### config.mk
export PLATFORM = ihp-sg13g2
export DESIGN_NAME = hamming_encode_tx
export DESIGN_NICKNAME = d
export VERILOG_FILES = /design/src/rtl/hamming_pkg.sv /design/src/rtl/ecc_fifo.sv /design/src/rtl/hamming_encode_tx.sv
export SDC_FILE = /design/constraint.sdc
export NUM_CORES = 1
export LEC_CHECK = 0
export ABC_AREA = 1
export BUFFER_PORTS_ARGS = -buffer_cell sg13g2_buf_4
export CORE_ASPECT_RATIO = 0.8
export CORE_MARGIN = 22
export CORE_UTILIZATION = 36
export CTS_CLUSTER_SIZE = 6
export DETAILED_ROUTE_END_ITERATION = 8
export SYNTH_ARGS = -nofsm -noshare
export SYNTH_HDL_FRONTEND = slang
export SYNTH_SLANG_ARGS = --single-unit
### constraint.sdc
create_clock -name clk -period 1.5 [get_ports clk]
set_input_delay 0.3 -clock clk [delete_from_list [all_inputs] [get_ports clk]]
set_output_delay 0.3 -clock clk [all_outputs]
set_load 0.05 [all_outputs]
### src/rtl/hamming_pkg.sv
// Shared Hamming(21,16) SEC layout: widths, parity positions and the encoder.
// The decoder on the receive side imports this same package so both ends agree.
package hamming_pkg;

    localparam int DATA_W = 16;
    localparam int PAR_W  = 5;
    localparam int ENC_W  = DATA_W + PAR_W;

    // Codeword bit indices (c[i] = position i+1) that hold parity bits.
    localparam int PAR_IDX [PAR_W] = '{0, 1, 3, 7, 15};

    typedef logic [ENC_W-1:0] codeword_t;

    // Place the payload around the parity slots, then fill each slot with
    // even parity over the positions it covers.
    function automatic codeword_t hamming_encode(input logic [DATA_W-1:0] data);
        codeword_t c;
        c         = '0;
        c[2]      = data[0];
        c[6:4]    = data[3:1];
        c[14:8]   = data[10:4];
        c[20:16]  = data[15:11];
        c[PAR_IDX[0]] = c[2] ^ c[4] ^ c[6] ^ c[8] ^ c[10] ^ c[12] ^ c[14]
                      ^ c[16] ^ c[18] ^ c[20];
        c[PAR_IDX[1]] = c[2] ^ c[5] ^ c[6] ^ c[9] ^ c[10] ^ c[13] ^ c[14]
                      ^ c[17] ^ c[18];
        c[PAR_IDX[2]] = c[4] ^ c[5] ^ c[6] ^ c[11] ^ c[12] ^ c[13] ^ c[14]
                      ^ c[19] ^ c[20];
        c[PAR_IDX[3]] = ^c[14:8];
        c[PAR_IDX[4]] = ^c[20:16];
        return c;
    endfunction

endpackage

### src/rtl/ecc_fifo.sv
// Small synchronous FIFO for codewords. Storage is flops, so the head seen on
// dout_o is register-driven and holds still until a pop moves the read pointer.
module ecc_fifo #(
    parameter int WIDTH = 21,
    parameter int DEPTH = 2
) (
    input  logic             clk,
    input  logic             rstb,
    input  logic             push_i,
    input  logic [WIDTH-1:0] din_i,
    input  logic             pop_i,
    output logic [WIDTH-1:0] dout_o,
    output logic             full_o,
    output logic             empty_o
);

    localparam int PTR_W = (DEPTH > 1) ? $clog2(DEPTH) : 1;
    localparam int CW    = $clog2(DEPTH + 1);

    logic [WIDTH-1:0] mem_q [DEPTH];
    logic [PTR_W-1:0] wr_ptr_q, wr_ptr_d;
    logic [PTR_W-1:0] rd_ptr_q, rd_ptr_d;
    logic [CW-1:0]    count_q, count_d;
    logic             push_ok, pop_ok;

    assign full_o  = (count_q == CW'(DEPTH));
    assign empty_o = (count_q == '0);
    assign push_ok = push_i && !full_o;
    assign pop_ok  = pop_i && !empty_o;
    assign dout_o  = mem_q[rd_ptr_q];

    // Pointer and occupancy update; pointers wrap naturally since DEPTH is a power of two.
    always_comb begin
        wr_ptr_d = wr_ptr_q;
        rd_ptr_d = rd_ptr_q;
        count_d  = count_q;
        if (push_ok) wr_ptr_d = wr_ptr_q + PTR_W'(1);
        if (pop_ok)  rd_ptr_d = rd_ptr_q + PTR_W'(1);
        case ({push_ok, pop_ok})
            2'b10:   count_d = count_q + CW'(1);
            2'b01:   count_d = count_q - CW'(1);
            default: count_d = count_q;
        endcase
    end

    // Pointer/count registers, cleared asynchronously so in-flight words are dropped.
    always_ff @(posedge clk or negedge rstb) begin
        if (!rstb) begin
            wr_ptr_q <= '0;
            rd_ptr_q <= '0;
            count_q  <= '0;
        end else begin
            wr_ptr_q <= wr_ptr_d;
            rd_ptr_q <= rd_ptr_d;
            count_q  <= count_d;
        end
    end

    // Entry storage; cleared on reset so the idle head reads as zero.
    always_ff @(posedge clk or negedge rstb) begin
        if (!rstb) begin
            for (int i = 0; i < DEPTH; i++) mem_q[i] <= '0;
        end else if (push_ok) begin
            mem_q[wr_ptr_q] <= din_i;
        end
    end

endmodule

### src/rtl/hamming_encode_tx.sv
// Transmit-side Hamming(21,16) encoder: valid/ready input, codeword FIFO on the
// output, one-shot single-bit error injection and an accepted-word counter.
module hamming_encode_tx
    import hamming_pkg::*;
#(
    parameter int DEPTH = 2,
    parameter int CNT_W = 16
) (
    input  logic              clk,
    input  logic              rstb,
    input  logic [DATA_W-1:0] data_in,
    input  logic              valid_in,
    output logic              ready_in,
    output logic [ENC_W-1:0]  encoded_data,
    output logic              valid_out,
    input  logic              ready_out,
    input  logic              inj_arm,
    input  logic [4:0]        inj_pos,
    output logic              inj_pending,
    output logic [CNT_W-1:0]  word_count
);

    logic             full, empty;
    logic             accept, pop;
    codeword_t        flip_mask, codeword;
    logic             inj_pending_q, inj_pending_d;
    logic [4:0]       inj_pos_q, inj_pos_d;
    logic [CNT_W-1:0] word_count_q, word_count_d;

    assign ready_in    = !full;
    assign valid_out   = !empty;
    assign accept      = valid_in && ready_in;
    assign pop         = valid_out && ready_out;
    assign inj_pending = inj_pending_q;
    assign word_count  = word_count_q;

    // Build the codeword to store, flipping the armed bit when injection is pending.
    always_comb begin
        flip_mask = '0;
        if (inj_pending_q && (inj_pos_q < 5'(ENC_W))) flip_mask[inj_pos_q] = 1'b1;
        codeword = hamming_encode(data_in) ^ flip_mask;
    end

    // Injection arming and counter next state; a new arm always wins over consumption.
    always_comb begin
        inj_pending_d = inj_pending_q;
        inj_pos_d     = inj_pos_q;
        word_count_d  = word_count_q;
        if (inj_arm) begin
            inj_pending_d = 1'b1;
            inj_pos_d     = inj_pos;
        end else if (accept) begin
            inj_pending_d = 1'b0;
        end
        if (accept) word_count_d = word_count_q + CNT_W'(1);
    end

    // Injection and counter registers.
    always_ff @(posedge clk or negedge rstb) begin
        if (!rstb) begin
            inj_pending_q <= 1'b0;
            inj_pos_q     <= '0;
            word_count_q  <= '0;
        end else begin
            inj_pending_q <= inj_pending_d;
            inj_pos_q     <= inj_pos_d;
            word_count_q  <= word_count_d;
        end
    end

    ecc_fifo #(
        .WIDTH (ENC_W),
        .DEPTH (DEPTH)
    ) u_fifo (
        .clk     (clk),
        .rstb    (rstb),
        .push_i  (accept),
        .din_i   (codeword),
        .pop_i   (pop),
        .dout_o  (encoded_data),
        .full_o  (full),
        .empty_o (empty)
    );

endmodule

==> impl_metrics.yaml, run 1 <==
place:
  place_ws_ps: 20.7
  dp.final_hpwl_um: 9530
  place.gp.congestion: 0.498
  dpl_cell_area_mm2: 0.00759
  io_buffers: 65
  dpl.cell_count: 455
setup_path:
  cp.arrival_ps: 1100
  cp_max_fo: 8
  worstReg2RegStart: "u_fifo.count_q[0]"
  cp_num_buf_inv: 2
  startpoint_type: "flip-flop"
  cp-startpoint: "u_fifo.rd_ptr_q"
  endpoint_kind: "output pin"
  crit_type: "flip-flop to output pin"
  max_stage_delay_ps: 270
  worst-endpoint-required_ps: 1200
  crit_family: "buffers and inverters"
  path_cells: "buf_2, mux2_1, buf_4"
  cp_slowest_cell: "dfrbpq_1"
routing:
  drt_pass1_iterations: 4
  wire_per_inst_um: 24.7
  antenna_left: 0
  wl_um: 12100
  drc_errors: 0
  viasPerCell: 5.54
  drt_iter0_drc: 74
  vias: 2713
pwr:
  power.density_mw_per_mm2: 1060
  worst_ir_drop_vdd_mv: 40.5
  leakage_uw: 0.622
global_route:
  grt_usage: 0.0547
  grt_overflow: 0
  antenna_found_initial: 0
  grt_pass1_vias: 2968
  grt_max_degree: 17
  grt_pass1_wl_um: 19200
die:
  core_mm2: 0.0173
  fp.dieW_um: 192
  io_pins: 66
  start_util: 0.366
  fp-row-count: 31
  dieArea_mm2: 0.0313
  tapCellCount: 0
  die_y_um: 163
layout:
  final_layout_size_suffix_gt1_frac: 0.214
  post-route-util: 0.488
  n_antenna_cell: 0
  layoutNonFillerInstCount: 490
  fin_area_mm2: 0.00846
  nFillCells: 982
  fin_nets: 503
  layout_common_cells: "buf_4 (66), dfrbpq_1 (64), xnor2_1 (51), nand2_1 (49), inv_1 (41)"
  syn_to_final_growth_pct: 33.5
  final_common_cell: "buf_4"
sta:
  drv_fanout: 1
  fin_crit_sh: 0.931
  tightest_slew_ps: 358
  whs_ps: 172
  drv_slew: 0
  worst_slack_ps: 103
  hold_viol: 0
  fmax_mhz: 716
  fin_crit_ps: 1400
  clock_skew_ps: 4.81
  slew_headroom: 0.857
  setup_viol: 0
cts:
  h-tree-depth: 4
  numClockSinks: 68
  postCtsHoldBufs: 0
  path_clk_slew_ps: 30
  cts_buffers: 17
  cts_max_path_buffers: 2
  clk_latency_ps: 290
  cts_tree: "done"
  root_buffer: "buf_8"
logic_synthesis:
  syn-mean-instance-area_um2: 17.4
  syn_area_mm2: 0.00634
  postSynthCellCount: 364
  syn_nets: 390
  ys_seq_elements: 68
  seq_area_frac_synth: 0.525
  synth-warning-count: 1
  ys_types: 20
hold_path:
  worst_hold_startpoint: "inj_pos[4]"
  holdCritPathClass: "primary input to flip-flop"
status:
  violations: "fanout limit"
  outcome: "complete, but fails checks"
run:
  maxCapViolations: 0
==> routing by layer <==
metal	wire [µm]	GRT usage	vias to the layer above
Metal5	0	0	-
Metal4	158	0	0
Metal3	5260	0.0866	20
Metal2	6670	0.138	1214
Metal1	-	-	1479
==> registers in the layout (all words and copies together), names as in the netlist <==
signal           cells
inj_pending          1
inj_pos_q            5
u_fifo.count_q       2
u_fifo.mem_q        42
u_fifo.rd_ptr_q      1
u_fifo.wr_ptr_q      1
word_count          16
==> cell type report <==
class | instances | area, µm² | area share
clock buffers | 20 | 771 | 0.0911
clock inverters | 12 | 65.3 | 0.00772
inverters | 30 | 169 | 0.0199
multi-input cells | 253 | 2760 | 0.327
flip-flops and latches | 68 | 3340 | 0.395
repair buffers | 107 | 1360 | 0.160
==> per-stage QoR <==
| stage | setup TNS, ps | power (µW) |
|---|---|---|
| 5_1_grt | -5.94 | 9450 |
| 2_1_floorplan | 0 | 5580 |
| 3_3_place_gp | 0 | 6720 |
| 3_5_place_dp | 0 | 6770 |
| 4_1_cts | 0 | 9100 |
| 6_report | 0 | 9010 |
==> worst reg2reg max path: cells and delay by family (launching register included) <==
kind / cells / stage delay [ps]
AO/OA/AOI/OAI: 1 / 100
buffers and inverters: 2 / 150
AND/OR/NAND/NOR: 7 / 790
flip-flops: 1 / 220
==> path summary, 6_finish.rpt <==
kind	endpoint	slack, ps	depth (start not counted)
hold reg to reg	word_count[15]	280	1
setup reg to reg	word_count[14]	130	10
setup / recovery	encoded_data[9]	100	3
max in group asynchronous	word_count[2]	830	3
hold / removal	inj_pos_q[4]	170	3
min in group asynchronous	word_count[11]	210	1
==> report_power, final <==
group,internal (µW),switching (µW)
registers,3410,263
clock network,1640,662
logic,1270,1760
total,6330,2680
==> synthesized netlist by cell type <==
cell	number	share of area
a21o_1	1	0.0020
a21oi_1	30	0.043
a21oi_2	1	0.0023
and3_1	1	0.0020
buf_1	13	0.015
dfrbpq_1	68	0.53
inv_1	29	0.025
inv_4	1	0.0017
mux2_1	22	0.063
nand2_1	50	0.057
nand2b_1	2	0.0029
nand3_1	3	0.0043
nand4_1	6	0.010
nor2_1	31	0.035
nor2b_1	3	0.0043
nor3_1	12	0.017
nor3_2	2	0.0052
o21ai_1	23	0.033
xnor2_1	51	0.12
xor2_1	15	0.034
==> cell families after synthesis <==
family	synth area share
xor gates and xnor gates	0.151
DFF	0.525
AOI/OAI and AO/OA	0.0801
muxes	0.0630
buffers and inverters	0.0415
and+or+nand+nor	0.139
==> timing repair <==
action	CTS	global route
setup buffers	0	3
setup endpoints to repair	0	3
gates resized for setup	0	3
Power figures use the tool's default switching activity.
==> run 2: changes to the inputs <==
Settings changed: ABC_AREA 1 to unset.
==> run 2 against run 1 <==
Sequential cell count did not move. Largest power group unchanged. Cell count decreased by 8.4%. First-iteration DRC count is 43% higher. Routed wire length fell by 2.8%. Critical path type unchanged. Sequential share of layout area rose by 1.4 points. Critical path depth stayed put. Largest cell class unchanged. Clock skew decreased by 2.3 ps. Clock power about the same. Utilization rose by 0.28 points. Power down 4.2%. The flow still finishes with violations (fanout limit). Combinational power is 11% lower.
==> impl_metrics.yaml, run 2 <==
status:
  outcome: "complete, but fails checks"
  violations: "fanout limit"
layout:
  syn_to_final_growth_pct: 31.5
  layout_common_cells: "dfrbpq_1 (68), buf_4 (66), xnor2_1 (58), nand2_1 (55), o21ai_1 (45)"
  multi_input_area_mm2: 0.00274
  final_layout_size_suffix_gt1_frac: 0.207
  post-route-util: 0.491
  register_area_mm2: 0.00333
  final_common_cell: "dfrbpq_1"
  largest_register_ffs: 42
  fin_nets: 465
  nFillCells: 964
  n_antenna_cell: 0
  regMostFlops: "u_fifo.mem_q"
setup_path:
  cp_slowest_cell: "dfrbpq_1"
  endpoint_kind: "output pin"
  cp_max_fo: 6
  crit_type: "flip-flop to output pin"
  cp.arrival_ps: 1070
  crit_family: "flip-flops"
  cp_num_buf_inv: 2
  max_stage_delay_ps: 300
  worst-endpoint-required_ps: 1200
  path_cells: "buf_1, mux2_1, buf_4"
  startpoint_type: "flip-flop"
cts:
  cts_max_path_buffers: 2
  clk_latency_ps: 290
  root_buffer: "buf_8"
  cts_tree: "done"
  numClockSinks: 68
  postCtsSetupBuffers: 0
  cts_buffers: 17
  h-tree-depth: 4
  postCtsHoldBufs: 0
  post_cts_resize_count: 0
  path_clk_slew_ps: 30
place:
  place_ws_ps: 197
  io_buffers: 65
  dp.final_hpwl_um: 9420
  place.gp.congestion: 0.494
sta:
  drv_fanout: 1
  whs_ps: 172
  rsz0062_at_grt: "false"
  tightest_slew_ps: 241
  drv_slew: 0
  slew_headroom: 0.904
  hold_viol: 0
  setup_viol: 0
  tns_ps: 0
  fmax_mhz: 731
  fin_crit_sh: 0.912
  clock_skew_ps: 2.52
  fin_crit_ps: 1370
  worst_slack_ps: 132
logic_synthesis:
  synthSimpleGateAreaFrac: 0.145
  postSynthCellCount: 335
  seq_area_frac_synth: 0.537
  synth_comb_area_leader: "XOR/XNOR gates"
  ys_top_cells_by_count: "dfrbpq_1 (68), xnor2_1 (58), nand2_1 (55), o21ai_1 (45), mux2_1 (25)"
  synth_xor_xnor_area_share: 0.154
  syn_nets: 361
  synth-warning-count: 1
  synth.top_cell.area_share: 0.537
  synthMuxAreaShare: 0.0731
  ys_types: 24
  synth_area_leader_cell: "dfrbpq_1"
  ys_seq_elements: 68
  synth.most_common_cell: "dfrbpq_1"
  synthFlopType: "dfrbpq_1"
  syn-mean-instance-area_um2: 18.5
  synth_compound_area_frac: 0.0702
  yosys-top-cells-area: "dfrbpq_1 (54%), xnor2_1 (14%), mux2_1 (7.3%)"
  syn_area_mm2: 0.00620
die:
  core_mm2: 0.0166
  start_util: 0.374
  fp.dieW_um: 191
  die_y_um: 161
  dieArea_mm2: 0.0308
  io_pins: 66
  fp-row-count: 30
  tapCellCount: 0
run:
  maxCapViolations: 0
pwr:
  power.density_mw_per_mm2: 1060
  leakage_uw: 0.589
  p_total_uw: 8630
  worst_ir_drop_vdd_mv: 44.1
global_route:
  groute.layer.metal3.usage: 0.0819
  grt_usage: 0.0531
  antenna_found_initial: 0
  grt_use_metal4: 0
  top_usage_layer: "Metal2"
  groute.layer.metal2.usage: 0.137
  grt_pass1_wl_um: 18500
  grt_pass1_vias: 2806
  grt_overflow: 0
  grt_max_degree: 17
routing:
  drt_iter0_drc: 106
  wl_um: 11800
  wire_per_inst_um: 26.2
  antenna_left: 0
  drc_errors: 0
  drt_pass1_iterations: 4
  viasPerCell: 5.72
  vias: 2567
hold_path:
  holdCritPathClass: "primary input to flip-flop"
==> run 2: layer usage <==
metal	vias to the layer above	wire length, µm
Metal5	-	0
Metal4	0	73
Metal3	9	5050
Metal2	1175	6630
Metal1	1383	-
==> run 2: area by class of cell <==
class / count / area share
flip-flops and latches: 68 / 0.408
repair buffers: 98 / 0.151
clock buffers: 17 / 0.0919
inverters: 6 / 0.00400
clock inverters: 12 / 0.00801
multi-input cells: 248 / 0.336
==> run 2: through the flow <==
stage / instances / cell area (µm²)
finish: 449 / 8160
global route: 449 / 8160
CTS: 449 / 8160
detailed placement: 420 / 7340
global placement: 420 / 7340
floorplan: 335 / 6200
==> run 2: power breakdown <==
part	switching (µW)	internal [µW]	total [µW]
Clock	659	1620	2280
Sequential	279	3380	3660
Combinational	1560	1140	2700
==> run 2: kinds of logic (layout without fill, tap and decap cells) <==
kind of cell           Yosys count  count (layout)
flip-flops                      68              68
AND/OR/NAND/NOR                109             109
XOR/XNOR                        66              66
multiplexers                    25              25
buffers and inverters           19             133
AO/OA/AOI/OAI                   48              48
==> run 2: worst paths after layout <==
check,start,to,slack (ps),cells past startpoint
max,u_fifo.rd_ptr_q,encoded_data[8],130,3
min,inj_pos[1],inj_pos_q[1],170,3
max reg2reg,word_count[0],word_count[9],180,6
min reg2reg,u_fifo.mem_q[12],u_fifo.mem_q[12],280,2
max in group asynchronous,rstb,word_count[12],850,3
min in group asynchronous,rstb,u_fifo.mem_q[28],220,1
==> run 2: worst register-to-register path, stage by stage, from the launching register on <==
cell and delay (ps):
dfrbpq_1 230, and3_1 160, nand4_1 210, nor3_2 140, buf_1 180, nand4_1 170, xnor2_1 120
==> run 3: changes to the inputs <==
Settings changed: CTS_BUF_LIST set to sg13g2_buf_16.
==> run 3 against run 2 <==
The run still ends with fanout limit unresolved. Count of clock-buffer cells in the layout did not move. Cell count did not move. Sequential share of layout area fell by 0.11 points. Highest routed layer unchanged.
==> impl_metrics.yaml, run 3 (synthesis results as in run 2) <==
hold_path:
  holdCritPathClass: "primary input to flip-flop"
  worst_hold_startpoint: "inj_pos[1]"
layout:
  multi_input_area_mm2: 0.00274
  largest_register_ffs: 42
  regMostFlops: "u_fifo.mem_q"
  layoutNonFillerInstCount: 449
  post-route-util: 0.493
  layout_common_cells: "dfrbpq_1 (68), buf_4 (66), xnor2_1 (58), nand2_1 (55), o21ai_1 (45)"
  nFillCells: 963
  syn_to_final_growth_pct: 31.9
  final_common_cell: "dfrbpq_1"
  final_layout_size_suffix_gt1_frac: 0.207
  register_area_mm2: 0.00333
  n_antenna_cell: 0
  fin_nets: 465
place:
  dp.final_hpwl_um: 9420
  place.gp.congestion: 0.494
  io_buffers: 65
  dpl.cell_count: 420
routing:
  drc_errors: 0
  wl_um: 11800
  drt_pass1_iterations: 4
  drt_iter0_drc: 102
  vias: 2560
  wire_per_inst_um: 26.2
  antenna_left: 0
  viasPerCell: 5.70
sta:
  drv_fanout: 1
  hold_viol: 0
  fin_crit_ps: 1320
  setup_viol: 0
  rsz0062_at_grt: "false"
  fin_crit_sh: 0.878
  tightest_slew_ps: 241
  slew_headroom: 0.904
  fmax_mhz: 760
  drv_slew: 0
  tns_ps: 0
  clock_skew_ps: 4.01
global_route:
  grt_overflow: 0
  grt_use_metal4: 0
  grt_usage: 0.0532
  grt_pass1_wl_um: 18500
  top_usage_layer: "Metal2"
  groute.layer.metal2.usage: 0.137
  grt_pass1_vias: 2804
  groute.layer.metal3.usage: 0.0821
  grt_max_degree: 17
  antenna_found_initial: 0
die:
  fp-row-count: 30
  die_y_um: 161
  fp.dieW_um: 191
  core_mm2: 0.0166
  start_util: 0.374
  dieArea_mm2: 0.0308
  tapCellCount: 0
  io_pins: 66
setup_path:
  cp-startpoint: "word_count[0]"
  cp_num_buf_inv: 1
  max_stage_delay_ps: 230
  crit_type: "flip-flop to flip-flop"
  cp_max_fo: 8
  worst-endpoint-required_ps: 1590
  cp.arrival_ps: 1410
  endpoint_kind: "flip-flop"
  path_cells: "and3_1, nand4_1, nor3_2, buf_1, nand4_1, xnor2_1"
  worstReg2RegStart: "word_count[0]"
  crit_top_cell: "nand4_1"
  startpoint_type: "flip-flop"
  crit_family: "simple AND/OR/NAND/NOR gates"
  cp_slowest_cell: "dfrbpq_1"
pwr:
  internal_power_uw: 6170
  p_sw_uw: 2500
  pwr-share-comb: 0.311
  worst_ir_drop_vdd_mv: 44.1
  clkPwrFrac: 0.267
  swShare: 0.288
  leakage_uw: 0.588
  power.density_mw_per_mm2: 1060
  p_total_uw: 8680
  share_seq_of_total_power: 0.422
status:
  outcome: "complete, but fails checks"
  violations: "fanout limit"
cts:
  numClockSinks: 68
  clk_latency_ps: 210
  cts_tree: "done"
  postCtsHoldBufs: 0
  postCtsSetupBuffers: 0
  cts_max_path_buffers: 2
  cts_buffers: 17
  h-tree-depth: 4
  post_cts_resize_count: 0
  root_buffer: "buf_16"
  path_clk_slew_ps: 20
run:
  maxCapViolations: 0
==> run 3: cell types whose count changed in the layout (fill, tap and decap cells not counted) <==
cell,previous run,this run
buf_8,3,2
buf_16,16,17
==> run 3: path summary, 6_finish.rpt <==
| path | endpoint | slack, ps | cells after the start |
|---|---|---|---|
| min reg2reg | word_count[15] | 280 | 1 |
| min in group asynchronous | u_fifo.mem_q[28] | 290 | 1 |
| max reg2reg | word_count[9] | 180 | 6 |
| min | inj_pos_q[1] | 250 | 3 |
| max in group asynchronous | word_count[12] | 780 | 3 |
| max | word_count[9] | 180 | 6 |
==> run 3: worst min-delay path, stage by stage <==
cell	delay, ps
buf_4	60
nand2_1	30
o21ai_1	40
==> run 3: layer usage <==
metal | vias up | routed length (µm)
Metal3 | 10 | 5070
Metal2 | 1164 | 6590
Metal5 | - | 0
Metal4 | 0 | 94
Metal1 | 1386 | -
==> run 3: metrics by stage <==
step	area, µm²	hold slack (ps)	setup slack, ps
after detailed placement	7340	277	197
final	8180	254	183
after floorplan	6200	262	119
after global routing	8180	251	26.6
after CTS	8180	241	175
after global placement	7340	271	232
==> run 3: final cells by class <==
class	count	share of cell area
clock buffer	17	0.0943
timing repair buffer	98	0.151
inverter	6	0.00399
sequential	68	0.407
clock inverter	12	0.00799
multi-input combinational	248	0.335
==> run 3: power groups by stage <==
stage / registers [µW] / clock network (µW) / logic (µW)
after floorplan: 3740 / 0 / 1610
after global placement: 3660 / 0 / 2740
after detailed placement: 3680 / 0 / 2750
after CTS: 3670 / 2350 / 2760
after global routing: 3710 / 2420 / 2910
final: 3660 / 2320 / 2700
